$ cat src/rtl/transaction_sequencer_pkg.sv
// Shared constants for the coin-transfer sequencer: state codes, memory map, result codes.
// Used by the sequencer, the main controller and the display logic.
// Pure declarations; no logic, no timing.
package transaction_sequencer_pkg;

  // FSM state encoding
  typedef logic [3:0] state_t;
  localparam state_t ST_IDLE      = 4'd0;
  localparam state_t ST_INIT      = 4'd1;
  localparam state_t ST_INIT_DONE = 4'd2;
  localparam state_t ST_RD_KEY    = 4'd3;
  localparam state_t ST_CHK_KEY   = 4'd4;
  localparam state_t ST_RD_SRC    = 4'd5;
  localparam state_t ST_CHK_SRC   = 4'd6;
  localparam state_t ST_RD_DST    = 4'd7;
  localparam state_t ST_CHK_DST   = 4'd8;
  localparam state_t ST_WR_DST    = 4'd9;
  localparam state_t ST_WR_SRC    = 4'd10;
  localparam state_t ST_DONE      = 4'd11;

  // Balance/key memory map
  typedef logic [1:0] addr_t;
  localparam addr_t ADDR_P1_BAL = 2'd0;
  localparam addr_t ADDR_P2_BAL = 2'd1;
  localparam addr_t ADDR_P1_KEY = 2'd2;
  localparam addr_t ADDR_P2_KEY = 2'd3;

  // Transaction result codes
  typedef logic [1:0] result_t;
  localparam result_t RES_OK       = 2'b00;
  localparam result_t RES_BAD_KEY  = 2'b01;
  localparam result_t RES_NO_FUNDS = 2'b10;
  localparam result_t RES_OVERFLOW = 2'b11;

  // sender 0 means P1 pays P2; sender 1 means P2 pays P1
  function automatic addr_t src_addr(input logic sender);
    return sender ? ADDR_P2_BAL : ADDR_P1_BAL;
  endfunction

  function automatic addr_t dst_addr(input logic sender);
    return sender ? ADDR_P1_BAL : ADDR_P2_BAL;
  endfunction

  function automatic addr_t key_addr(input logic sender);
    return sender ? ADDR_P2_KEY : ADDR_P1_KEY;
  endfunction

endpackage

$ cat src/rtl/transaction_sequencer.sv
// Sequences one all-or-nothing coin transfer (key, funds, overflow checks then two writes) or the init image.
// Transfer: DONE at E+3/E+5/E+7/E+9 for bad key/no funds/overflow/OK; init: writes I+1..I+4, init_done I+5.
// Level handshake: start_transaction held until finished_transaction; requests while busy wait for IDLE.
module transaction_sequencer
  import transaction_sequencer_pkg::*;
#(
  parameter int                    DATA_WIDTH   = 8,
  parameter logic [DATA_WIDTH-1:0] INIT_BALANCE = DATA_WIDTH'(100),
  parameter logic [DATA_WIDTH-1:0] P1_KEY       = DATA_WIDTH'(8'hA5),
  parameter logic [DATA_WIDTH-1:0] P2_KEY       = DATA_WIDTH'(8'h5A)
) (
  input  logic                  clock,
  input  logic                  reset,
  input  logic                  init_memory,
  input  logic                  start_transaction,
  input  logic                  sender,
  input  logic [DATA_WIDTH-1:0] amount,
  input  logic [DATA_WIDTH-1:0] key,
  input  logic [1:0]            disp_addr,
  input  logic [DATA_WIDTH-1:0] mem_rdata,
  output logic [1:0]            mem_addr,
  output logic [DATA_WIDTH-1:0] mem_wdata,
  output logic                  mem_we,
  output logic                  busy,
  output logic                  init_done,
  output logic                  finished_transaction,
  output logic [1:0]            result
);

  state_t                state_q, state_d;
  logic                  sender_q, sender_d;
  logic [DATA_WIDTH-1:0] amount_q, amount_d;
  logic [DATA_WIDTH-1:0] key_q, key_d;
  logic [1:0]            cnt_q, cnt_d;
  logic [DATA_WIDTH-1:0] new_src_q, new_src_d;
  logic [DATA_WIDTH-1:0] new_dst_q, new_dst_d;
  result_t               result_q, result_d;

  // One extra bit so an overflowing destination balance shows up as a carry
  logic [DATA_WIDTH:0]   dst_sum;
  assign dst_sum = {1'b0, mem_rdata} + {1'b0, amount_q};

  // Power-up image, in address order
  function automatic logic [DATA_WIDTH-1:0] init_word(input logic [1:0] a);
    case (a)
      ADDR_P1_BAL: return INIT_BALANCE;
      ADDR_P2_BAL: return INIT_BALANCE;
      ADDR_P1_KEY: return P1_KEY;
      default:     return P2_KEY;
    endcase
  endfunction

  // Next-state logic and memory-port mux; the display owns the port only while idle
  always_comb begin
    state_d   = state_q;
    sender_d  = sender_q;
    amount_d  = amount_q;
    key_d     = key_q;
    cnt_d     = cnt_q;
    new_src_d = new_src_q;
    new_dst_d = new_dst_q;
    result_d  = result_q;
    mem_addr  = disp_addr;
    mem_we    = 1'b0;
    mem_wdata = '0;

    case (state_q)
      ST_IDLE: begin
        if (init_memory) begin
          cnt_d   = 2'd0;
          state_d = ST_INIT;
        end else if (start_transaction) begin
          sender_d = sender;
          amount_d = amount;
          key_d    = key;
          result_d = RES_OK;
          state_d  = ST_RD_KEY;
        end
      end

      ST_INIT: begin
        mem_addr  = cnt_q;
        mem_we    = 1'b1;
        mem_wdata = init_word(cnt_q);
        cnt_d     = cnt_q + 2'd1;
        if (cnt_q == 2'd3) begin
          state_d = ST_INIT_DONE;
        end
      end

      ST_INIT_DONE: begin
        mem_addr = cnt_q;
        state_d  = ST_IDLE;
      end

      ST_RD_KEY: begin
        mem_addr = key_addr(sender_q);
        state_d  = ST_CHK_KEY;
      end

      ST_CHK_KEY: begin
        mem_addr = key_addr(sender_q);
        if (mem_rdata != key_q) begin
          result_d = RES_BAD_KEY;
          state_d  = ST_DONE;
        end else begin
          state_d  = ST_RD_SRC;
        end
      end

      ST_RD_SRC: begin
        mem_addr = src_addr(sender_q);
        state_d  = ST_CHK_SRC;
      end

      ST_CHK_SRC: begin
        mem_addr = src_addr(sender_q);
        if (mem_rdata < amount_q) begin
          result_d = RES_NO_FUNDS;
          state_d  = ST_DONE;
        end else begin
          new_src_d = mem_rdata - amount_q;
          state_d   = ST_RD_DST;
        end
      end

      ST_RD_DST: begin
        mem_addr = dst_addr(sender_q);
        state_d  = ST_CHK_DST;
      end

      ST_CHK_DST: begin
        mem_addr = dst_addr(sender_q);
        if (dst_sum[DATA_WIDTH]) begin
          result_d = RES_OVERFLOW;
          state_d  = ST_DONE;
        end else begin
          new_dst_d = dst_sum[DATA_WIDTH-1:0];
          state_d   = ST_WR_DST;
        end
      end

      // Every rejection has been decided by now, so writing is safe
      ST_WR_DST: begin
        mem_addr  = dst_addr(sender_q);
        mem_we    = 1'b1;
        mem_wdata = new_dst_q;
        state_d   = ST_WR_SRC;
      end

      ST_WR_SRC: begin
        mem_addr  = src_addr(sender_q);
        mem_we    = 1'b1;
        mem_wdata = new_src_q;
        result_d  = RES_OK;
        state_d   = ST_DONE;
      end

      ST_DONE: begin
        mem_addr = src_addr(sender_q);
        if (!start_transaction) begin
          state_d = ST_IDLE;
        end
      end

      default: begin
        state_d = ST_IDLE;
      end
    endcase
  end

  // State, latched request, init counter and computed balances
  always_ff @(posedge clock) begin
    if (reset) begin
      state_q   <= ST_IDLE;
      sender_q  <= 1'b0;
      amount_q  <= '0;
      key_q     <= '0;
      cnt_q     <= 2'd0;
      new_src_q <= '0;
      new_dst_q <= '0;
      result_q  <= RES_OK;
    end else begin
      state_q   <= state_d;
      sender_q  <= sender_d;
      amount_q  <= amount_d;
      key_q     <= key_d;
      cnt_q     <= cnt_d;
      new_src_q <= new_src_d;
      new_dst_q <= new_dst_d;
      result_q  <= result_d;
    end
  end

  assign busy                 = (state_q != ST_IDLE);
  assign init_done            = (state_q == ST_INIT_DONE);
  assign finished_transaction = (state_q == ST_DONE);
  assign result               = result_q;

endmodule

$ cat config.mk
export PLATFORM = asap7
export DESIGN_NAME = transaction_sequencer
export DESIGN_NICKNAME = d
export VERILOG_FILES = /design/src/rtl/transaction_sequencer_pkg.sv /design/src/rtl/transaction_sequencer.sv
export SDC_FILE = /design/constraint.sdc
export NUM_CORES = 1
export LEC_CHECK = 0
export BUFFER_PORTS_ARGS = -buffer_cell BUFx2_ASAP7_75t_R
export CORE_MARGIN = 1.2
export CORE_UTILIZATION = 40
export CORNER = TC
export CTS_BUF_LIST = BUFx2_ASAP7_75t_R BUFx4_ASAP7_75t_R BUFx8_ASAP7_75t_R
export DETAILED_ROUTE_END_ITERATION = 10
export HOLD_SLACK_MARGIN = 5.0
export SLEW_MARGIN = 20
export SYNTH_ARGS = -nofsm -noshare
export SYNTH_HDL_FRONTEND = slang
export SYNTH_SLANG_ARGS = --single-unit
$ cat constraint.sdc
# times in ps, capacitances in fF
create_clock -name clock -period 400 [get_ports clock]
set_input_delay 80 -clock clock [delete_from_list [all_inputs] [get_ports clock]]
set_output_delay 80 -clock clock [all_outputs]
set_load 1 [all_outputs]
# Word level (Yosys, flattened, before mapping)
# Cells that the tools add are included.
# classes
mux	23
addsub	3
n_eq_ne	24
magnitude_cmp	1
n_reduce_logical	17
bitwise_logic	3
# op_table
op	n
4-bit case mux with 11 select lines	1
4-bit two-way mux	6
8-bit case mux with 3 select lines	1
4-bit by 3-bit equality test with 1-bit output, second input constant	4
4-bit equality test, second input constant	4
2-bit inequality test, second input constant	8
8-bit case mux with 2 select lines	1
2-bit two-way mux	7
2-bit case mux with 5 select lines	1
8-bit by 8-bit adder with 9-bit output	1
4-bit by 2-bit equality test with 1-bit output, second input constant	2
8-bit less-than comparator	1
8-bit inequality test	1
2-bit case mux with 4 select lines	1
8-bit subtractor	1
2-bit AND reduction	3
3-bit AND reduction	2
6-bit AND reduction	1
2-bit OR reduction	3
3-bit OR reduction	2
5-bit nonzero test	1
2-bit equality test, second input constant	2
4-bit by 1-bit equality test with 1-bit output, second input constant	1
4-bit zero test	1
other kinds (10)	15
# word_totals
output_inout_bits	16
inputBits	31
reg_bits	41

# Depth between registers and ports, before layout
# Gate-level depths: netlist of the first run.
# depth
ltp_word	4
depth_mapped	11
depth_no_buf	11

# Worst setup path before layout of the first run
# OpenSTA, ideal clock, no wires.
# synth_path
path_kind	in2reg
startpoint	input port mem_rdata[0]
endpoint	register new_src_q[7]
n_path_buf	0
t_arrival_ps	371.0
cell_stages	11
setup_slack_ps	8.8
setup_time_ps	20.1
cell_sequence	OR2x2 -> FAx1 -> INVx1 -> MAJx2 -> MAJx2 -> INVx1 -> FAx1 -> MAJx2 -> MAJx2 -> XOR2x2 -> OA211x2
# synth_via
elab_chain_len	3
# synth_lines
element	line	source
start, declared	transaction_sequencer.sv:20	input logic [DATA_WIDTH-1:0] mem_rdata,
8-bit less-than comparator	transaction_sequencer.sv:118	if (mem_rdata < amount_q) begin
1-bit NOT (no line)	--	
2-bit AND reduction (no line)	--	
end signal, assigned	transaction_sequencer.sv:189	new_src_q <= new_src_d;
end, declared	transaction_sequencer.sv:35	logic [DATA_WIDTH-1:0] new_src_q, new_src_d;
# Parallel ways exist; a longest one is shown, timed or not.
# A chain may end at the register's enable or synchronous reset.

# Worst setup path in the final report of the first run
# layout_path
startpoint	register state_q[3]
endpoint	output port mem_wdata[6]
# layout_via
elab_chain_len	2
# layout_lines
element	line	source
start, declared	transaction_sequencer.sv:30	state_t state_q, state_d;
start signal, assigned	transaction_sequencer.sv:184	state_q <= state_d;
4-bit equality test / 4-bit by 1-bit equality test with 1-bit output (equally long branches)	transaction_sequencer.sv:67	case (state_q)
8-bit case mux with 3 select lines (*)	transaction_sequencer.sv:67	
end, declared	transaction_sequencer.sv:22	output logic [DATA_WIDTH-1:0] mem_wdata,
# Mark *: on every way between the ends. The rest lies on a longest branch, timed or not.

==> metrics, run 1 <==
synthesized area 43.3 µm²; synthesis warning total 1; cells along the critical path INVx2 > AND2x2 > AND2x2 > AO32x1 > BUFx2; die area approximately 160 µm²; buffer cell driving the clock tree root BUFx2_ASAP7_75t_R; number of antenna-violating nets in the routed design 0; Area contributors post-synth DFFHQNx1_ASAP7_75t_R, OA211x2_ASAP7_75t_R, NAND2x1_ASAP7_75t_R, XOR2x2_ASAP7_75t_R, INVx1_ASAP7_75t_R; Synth Instances roughly 340; highest clock rate 2590 MHz; post-synthesis cell type with the largest combined area DFFHQNx1_ASAP7_75t_R; post-route fraction of the period consumed by the critical path 96.6%; number of buffers inserted by port buffering 46; maximum vdd ir drop 4.45 mV; clock tree from TritonCTS done; Most common cell on crit path AND2x2_ASAP7_75t_R; clock buffers created by TritonCTS 5; minimum clock period 386 ps; pin count of the biggest net entering global routing 35; ant diodes 0; clock slew at reported path FFs 39 ps; total routing usage reported by global routing under 10%; setup slack of the worst register-to-register path around 41 ps; hpwl dp ~660 µm; Worst path slowest cell DFFHQNx1_ASAP7_75t_R; DP Cell Count about 450; number of storage elements in the synthesis netlist 41; Fillers just under 600; IO Pins 47; data arrival time of the worst path 306 ps; Fin Setup TNS 0 ps; register area share after synthesis 27.6%; Power Density about 13000 nW/µm²; Remaining Overflow, GRT 0; Post-Route WL between 800 and 900 µm; setup repair after global routing missed its margin false; DRC violation count after routing 0; worst slew pin tran between 150 and 200 ps; total nets after synthesis 378; Iteration-0 DRC Markers 84; share of the synthesized area in the top cell type roughly 28%; crit path max fanout 10; final weighted congestion in routability-driven placement between 0.5 and 0.6; Final Max Tran Viols 0; Max Root-Sink Buffers 2; Lkg Pwr around 42 nW; global-route wire length before repair around 1400 µm; placed standard-cell area about 48 µm²; number of nets in the final layout around 420; Final Hold Vio Count 0; top library cells by usage in the layout, fill and taps aside BUFx2_ASAP7_75t_R, INVx1_ASAP7_75t_R, OA211x2_ASAP7_75t_R, DFFHQNx1_ASAP7_75t_R, NAND2x1_ASAP7_75t_R; floorplan die width approximately 13 µm; number of setup buffers added after CTS 0; WP buf/inv 2; Max transition margin 38.0%; number of iterations in the first detailed-routing pass 3; kind of end point of the critical path output pin; largest clock skew in the final design roughly 5.6 ps; Worst-Skew Late Latency 55 ps; Final setup viols 0; Avg Synthesized Cell Area between 0.1 and 0.15 µm²; Vias per Instance between 6 and 7; clock tree sinks roughly 40; Tot Pwr around 0.0006 W; overall die height 12.8 µm; post-route cell area ~48 µm²; floorplan row count 37; data required time at the worst endpoint ~320 ps; synth unique cells between 40 and 50; family of cells with the greatest summed delay on the critical path flip-flops; Slowest Stage Delay on Critical Path 94 ps; Final Instance Count excl. Fillers 461; final hold slack around 42 ps; WL per Instance around 1.8 µm; status finished, final reports clean; count of maximum capacitance violations 0; starting density of the core between 40% and 50%; Layout Area Growth over Synthesis 11.5%; most frequent standard cell in the layout excluding fill and tap cells BUFx2_ASAP7_75t_R; fraction of final layout cells sized beyond drive strength 1 48.1%; # H-tree levels 2; startpoint type of the worst setup path register; placeable core region 103 µm²; path class of the lowest-slack min-delay path input pin to register; category of the critical setup timing path register to output pin; total number of vias ~3.1k; number of global-route vias before repair 2911
[layer usage]
| layer | routed length [µm] | vias to the layer above | track usage, % | part of all wire [%] |
|---|---|---|---|---|
| M7 | 0 | - | 0 | 0 |
| M6 | 0 | 0 | 0 | 0 |
| M5 | 19 | 0 | 1.32 | 2.3 |
| M4 | 63 | 23 | 2.15 | 7.5 |
| M3 | 403 | 134 | 12.3 | 48 |
| M2 | 357 | 1675 | 14.7 | 42 |
| M1 | - | 1262 | - | - |
[path summary, 6_finish.rpt]
kind,from,endpoint,cells after the start
setup / recovery,state_q[3],mem_wdata[6],5
hold / removal,reset,result[1],2
setup reg to reg,amount_q[1],new_src_q[7],10
hold reg to reg,result[0],result[0],1
[repair_timing]
| item | 4_1_cts | 5_1_grt |
|---|---|---|
| hold buffers | 0 | 0 |
| endpoints found under the hold margin | 0 | 0 |
| resized for setup | 0 | 1 |
| endpoints found under the setup margin | 0 | 2 |
[cell type report]
type	instances	area [µm²]	area share, %
Multi-Input combinational cell	231	26.6	55.1
Clock buffer	7	0.612	1.27
Inverter	48	2.33	4.83
Tap cell	74	2.16	4.47
Timing Repair Buffer	59	4.55	9.41
Clock inverter	1	0.0729	0.151
Sequential cell	41	12.0	24.8
[through the flow]
stage	worst slack, ps	utilization [%]
after floorplan	8.84	-
after global routing	2.28	46.9
after CTS	5.69	46.9
after detailed placement	-1.30	46.2
final	13.8	46.9
after global placement	0.235	46.2
[cells by family after synthesis]
logic type	Yosys count	synth area share, %
XOR/XNOR	26	9.69
flip-flops	41	27.6
adder cells (fa/ha/maj)	15	5.21
AND/OR/NAND/NOR	92	19.7
buffers and inverters	71	11.0
AO/OA/AOI/OAI	98	26.8
[registers in the layout, summed over array words and instances (netlist names)]
register and count:
amount_q 8, cnt_q 2, key_q 8, new_dst_q 8
new_src_q 8, result 2, sender_q 1, state_q 4
[synth_stat cells, drive strengths merged]
master	number
OAI22	1
FA	4
INV	48
AND5	1
NOR3	1
AND2	15
NAND2	33
OA211	40
AOI21	2
XNOR2	11
AND4	3
OR2	5
DFFHQN	41
AOI22	2
BUF	23
OA22	3
AO22	2
AND3	13
AO21	19
OR5	3
OA21	11
OAI21	2
OR4	2
AOI211	2
MAJ	11
AO211	1
AO221	7
AOI221	3
NOR2	8
XOR2	15
OR3	8
AO32	3
[power by group]
| group | switching [W] | internal [W] |
|---|---|---|
| registers | 0.0000306 | 0.000170 |
| logic | 0.000160 | 0.000187 |
| clock network | 0.0000409 | 0.0000246 |
No activity file was read; power rests on OpenSTA's default activity.
==> inputs of run 2 (changes only) <==
--- a/config.mk
+++ b/config.mk
@@ -12,7 +12,7 @@
 export CTS_BUF_LIST = BUFx2_ASAP7_75t_R BUFx4_ASAP7_75t_R BUFx8_ASAP7_75t_R
 export DETAILED_ROUTE_END_ITERATION = 10
 export HOLD_SLACK_MARGIN = 5.0
-export SLEW_MARGIN = 20
+export PLACE_DENSITY = 0.63
 export SYNTH_ARGS = -nofsm -noshare
 export SYNTH_HDL_FRONTEND = slang
 export SYNTH_SLANG_ARGS = --single-unit
==> run 2 against run 1 <==
Die area unchanged. Hold slack got worse by 0.28 ps. Maximum frequency grew 1.3%. Worst setup slack better by 5.1 ps. Non-clock buffer count unchanged.
==> metrics, run 2 (same netlist as run 1, synthesis figures left out) <==
Final Hold Vio Count 0 (unchanged); category of the critical setup timing path register to output pin; WL per Instance 1.84 µm (+0.32%); Vias per Instance 6.83 (+1.8%); die area 164 µm² (unchanged); Post-Route WL 843 µm (-0.12%); Remaining Overflow, GRT 0 (unchanged); pin count of the biggest net entering global routing 35 (unchanged); number of global-route vias before repair 2954 (+1.5%); kind of end point of the critical path output pin; hold path startpoint reset; total number of vias 3136 (+1.4%); setup repair after global routing missed its margin false; post-route fraction of the period consumed by the critical path 95.3% (-1.3 points); Max Root-Sink Buffers 2 (unchanged); number of buffers inserted by port buffering 46 (unchanged); minimum clock period 381 ps (-5.07 ps); Final setup viols 0 (unchanged); # H-tree levels 2 (unchanged); floorplan row count 37 (unchanged); utilization of the core after routing 46.7% (-0.23 points); number of setup buffers added after CTS 0 (unchanged); Max transition margin 41.2% (+3.2 points); clock buffers created by TritonCTS 5 (unchanged); number of iterations in the first detailed-routing pass 4 (+1); Iteration-0 DRC Markers 91 (+8.3%); fraction of final layout cells sized beyond drive strength 1 48.3% (+0.25 points); global-route wire length before repair 1380 µm (+1.9%); clock slew at reported path FFs 38 ps (-2 ps); number of antenna-violating nets in the routed design 0 (unchanged); clock tree from TritonCTS done; worst flop-to-flop path startpoint amount_q[1]; Layout Area Growth over Synthesis 10.9%; placeable core region 103 µm² (unchanged); DRC violation count after routing 0 (unchanged); status finished, final reports clean; overall die height 12.8 µm (unchanged); Tot Pwr 0.000601 W (-2.1%); starting density of the core 42.1% (unchanged); Setup WS pre-CTS -1.36 ps (-0.0612 ps); top library cells by usage in the layout, fill and taps aside BUFx2_ASAP7_75t_R, INVx1_ASAP7_75t_R, OA211x2_ASAP7_75t_R; final weighted congestion in routability-driven placement 0.508 (-2.0%); number of nets in the final layout 421 (unchanged); worst slew pin tran 188 ps (-10.4 ps); floorplan die width 12.8 µm (unchanged); highest clock rate 2620 MHz (+1.3%); ant diodes 0 (unchanged); total routing usage reported by global routing 6.32% (+0.039 points); largest clock skew in the final design 6.77 ps (+1.17 ps); Final Max Tran Viols 0 (unchanged); clock tree sinks 41 (unchanged); Worst-Skew Late Latency 55 ps (about the same); data required time at the worst endpoint 320 ps (about the same); hold bufs inserted after CTS 0 (unchanged); startpoint type of the worst setup path register; hpwl dp 667 µm (+0.38%); most frequent standard cell in the layout excluding fill and tap cells BUFx2_ASAP7_75t_R; maximum vdd ir drop 6.05 mV (+36%); data arrival time of the worst path 301 ps (-5 ps); IO Pins 47 (unchanged); path class of the lowest-slack min-delay path input pin to register; count of maximum capacitance violations 0 (unchanged); startpoint of the most critical setup path state_q[3]; Power Density 12500 nW/µm² (-1.6%); least setup slack across all paths after layout 18.9 ps (+5.07 ps); crit path max fanout 12 (+2); buffer cell driving the clock tree root BUFx2_ASAP7_75t_R; Lkg Pwr 41.9 nW (-0.31%)
[run 2: cell count changes in the layout (fill, tap and decap cells not counted)]
cell / previous run / this run
BUFx2_ASAP7_75t_R: 52 / 51
BUFx8_ASAP7_75t_R: 1 / 0
DFFHQNx1_ASAP7_75t_R: 40 / 38
DFFHQNx2_ASAP7_75t_R: 1 / 3
INVx2_ASAP7_75t_R: 3 / 4
INVx3_ASAP7_75t_R: 1 / 0
[run 2: critical path, stage by stage, from the launching register on]
cell                  delay [ps]
DFFHQNx2_ASAP7_75t_R          92
INVx2_ASAP7_75t_R             32
AND2x2_ASAP7_75t_R            35
AND2x2_ASAP7_75t_R            33
AO221x1_ASAP7_75t_R           32
BUFx2_ASAP7_75t_R             20
[run 2: area by class of cell]
class | instances | area, µm²
Clock buffer | 5 | 0.365
Sequential cell | 41 | 12.0
Clock inverter | 1 | 0.0583
Multi-Input combinational cell | 231 | 26.6
Fill cell | 556 | 55.0
Timing Repair Buffer | 59 | 4.55
Inverter | 48 | 2.33
Tap cell | 74 | 2.16
[run 2: routing by layer]
metal	GRT usage, %	wire [µm]	vias up
M1	-	-	1261
M2	14.5	343	1697
M3	12.4	402	153
M4	2.25	70	23
M5	1.57	26	2
M6	0	0	0
M7	0	0	-
[run 2: repair_timing]
| item | 4_1_cts | 5_1_grt |
|---|---|---|
| hold endpoints to repair | 0 | 0 |
| resized for setup | 0 | 3 |
| endpoints found under the setup margin | 0 | 7 |
[run 2: final timing paths]
check	end	slack, ps	cells past startpoint
setup / recovery	mem_wdata[4]	19	5
hold / removal	result[1]	42	2
setup reg to reg	new_src_q[7]	43	10
hold reg to reg	result[0]	57	1
[run 2: stage by stage]
step	hold WS (ps)	cell area, µm²	cells	TNS [ps]
2_1_floorplan	55.4	43.3	343	0
3_5_place_dp	58.8	47.6	453	-1.36
3_3_place_gp	58.7	47.6	453	0
5_1_grt	39.9	48.1	459	0
6_report	42.1	48.1	459	0
4_1_cts	42.6	48.0	459	0
[run 2: where the power goes]
group	switching, W	internal (W)
clock network	0.0000381	0.0000135
registers	0.0000349	0.000171
logic	0.000156	0.000187
==> inputs of run 3 (changes only) <==
--- a/config.mk
+++ b/config.mk
@@ -13,6 +13,7 @@
 export DETAILED_ROUTE_END_ITERATION = 10
 export HOLD_SLACK_MARGIN = 5.0
 export PLACE_DENSITY = 0.63
+export RECOVER_POWER = 100
 export SYNTH_ARGS = -nofsm -noshare
 export SYNTH_HDL_FRONTEND = slang
 export SYNTH_SLANG_ARGS = --single-unit
==> run 3 against run 2 <==
Global-route usage did not move. Routed wire length down 0.12%. Sequential share of layout area is 0.091 points higher. Non-clock buffer count is the same.
==> metrics, run 3 (same netlist as run 1, synthesis figures left out) <==
number of global-route vias before repair 2954 (unchanged); number of nets in the final layout 421 (unchanged); ant diodes 0 (unchanged); die area 164 µm² (unchanged); startpoint type of the worst setup path register; total routing usage reported by global routing 6.32% (unchanged); data required time at the worst endpoint 320 ps (about the same); Slowest Stage Delay on Critical Path 92 ps (about the same); clock tree from TritonCTS done; top library cells by usage in the layout, fill and taps aside BUFx2_ASAP7_75t_R, INVx1_ASAP7_75t_R, OA211x2_ASAP7_75t_R; Tot Pwr 0.000599 W (-0.35%); Remaining Overflow, GRT 0 (unchanged); data arrival time of the worst path 301 ps (about the same); Final setup viols 0 (unchanged); most frequent standard cell in the layout excluding fill and tap cells BUFx2_ASAP7_75t_R; length of routed M3 wiring 401 µm (-0.25%); minimum clock period 381 ps (-0.273 ps); kind of end point of the critical path output pin; worst slew pin tran 190 ps (+1.46 ps); post-route cell area 47.9 µm² (-0.36%); placeable core region 103 µm² (unchanged); hpwl dp 667 µm (unchanged); hold bufs inserted after CTS 0 (unchanged); path class of the lowest-slack min-delay path input pin to register; clock buffers created by TritonCTS 5 (unchanged); cells along the critical path INVx2 > AND2x2 > AND2x2 > AO221x1 > BUFx2; setup repair after global routing missed its margin false; clock tree sinks 41 (unchanged); number of setup buffers added after CTS 0 (unchanged); least setup slack across all paths after layout 19.1 ps (+0.273 ps); DRC violation count after routing 0 (unchanged); hold path startpoint reset; Layout Area Growth over Synthesis 10.5%; Worst-Skew Late Latency 55 ps (about the same); count of maximum capacitance violations 0 (unchanged); largest clock skew in the final design 6.75 ps (-0.0196 ps); number of buffers inserted by port buffering 46 (unchanged); number of iterations in the first detailed-routing pass 4 (unchanged); Max transition margin 40.8% (-0.46 points); starting density of the core 42.1% (unchanged); startpoint of the most critical setup path state_q[3]; Fillers 559 (+0.54%); number of antenna-violating nets in the routed design 0 (unchanged); Lkg Pwr 41.4 nW (-1.2%); fraction of final layout cells sized beyond drive strength 1 48.1% (-0.26 points); Worst path slowest cell DFFHQNx2_ASAP7_75t_R; highest clock rate 2630 MHz (about the same); maximum vdd ir drop 6.04 mV (about the same); total number of vias 3142 (+0.19%); placed standard-cell area 47.6 µm² (unchanged); Most common cell on crit path AND2x2_ASAP7_75t_R; floorplan row count 37 (unchanged); Setup WS pre-CTS -1.36 ps (unchanged); final weighted congestion in routability-driven placement 0.508 (unchanged); post-route fraction of the period consumed by the critical path 95.2% (about the same); category of the critical setup timing path register to output pin; Post-Route WL 842 µm (-0.12%); buffer cell driving the clock tree root BUFx2_ASAP7_75t_R; pin count of the biggest net entering global routing 35 (unchanged); # H-tree levels 2 (unchanged); Fin Setup TNS 0 ps (unchanged); post-cts resize count 0 (unchanged); overall die height 12.8 µm (unchanged); crit path max fanout 12 (unchanged); Vias per Instance 6.85 (+0.19%); status finished, final reports clean; floorplan die width 12.8 µm (unchanged); IO Pins 47 (unchanged); Power Density 12500 nW/µm² (about the same); Final Hold Vio Count 0 (unchanged); WL per Instance 1.83 µm (-0.12%); global-route wire length before repair 1380 µm (unchanged); sum of routed wire segments on M2 349 µm (+1.7%); utilization of the core after routing 46.5% (-0.17 points); worst flop-to-flop path startpoint amount_q[0]; length of routed M4 wiring 65 µm (-7.1%); clock slew at reported path FFs 38 ps (about the same); Max Root-Sink Buffers 2 (unchanged); Iteration-0 DRC Markers 96 (+5.5%); Final Max Tran Viols 0 (unchanged)
-- run 3: worst paths after layout --
path	slack [ps]	end	cells after the start
min	43	result[1]	2
max	19	mem_wdata[4]	5
min reg2reg	57	result[0]	1
max reg2reg	22	new_dst_q[2]	11
-- run 3: area by class of cell --
cell class / count / area (µm²) / area share, %
flip-flops and latches: 41 / 12.0 / 25.0
clock buffers: 5 / 0.365 / 0.761
clock inverters: 1 / 0.0583 / 0.122
well taps: 74 / 2.16 / 4.50
inverters: 48 / 2.33 / 4.87
repair buffers: 59 / 4.43 / 9.25
multi-input cells: 231 / 26.6 / 55.4
-- run 3: layer usage --
layer / vias to the layer above / track usage, %
M3: 148 / 12.4
M7: - / 0
M5: 2 / 1.57
M4: 23 / 2.25
M2: 1708 / 14.5
M1: 1261 / -
M6: 0 / 0
-- run 3: metrics by stage --
stage,hold slack (ps),instances
after global routing,39.9,459
final,42.5,459
after detailed placement,58.8,453
after floorplan,55.4,343
after CTS,42.6,459
after global placement,58.7,453
-- run 3: worst max-delay path, delay by kind of cell, from the launching register on --
kind / cells / cell delay, ps
and+or+nand+nor: 2 / 68
DFF: 1 / 92
buffers and inverters: 2 / 51
AOI/OAI and AO/OA: 1 / 32
-- run 3: power by group --
part	internal, W	leakage (nW)	total, W	switching, W
registers	0.000171	9.26	0.000206	0.0000349
clock network	0.0000135	0.392	0.0000517	0.0000382
logic	0.000186	31.7	0.000341	0.000156
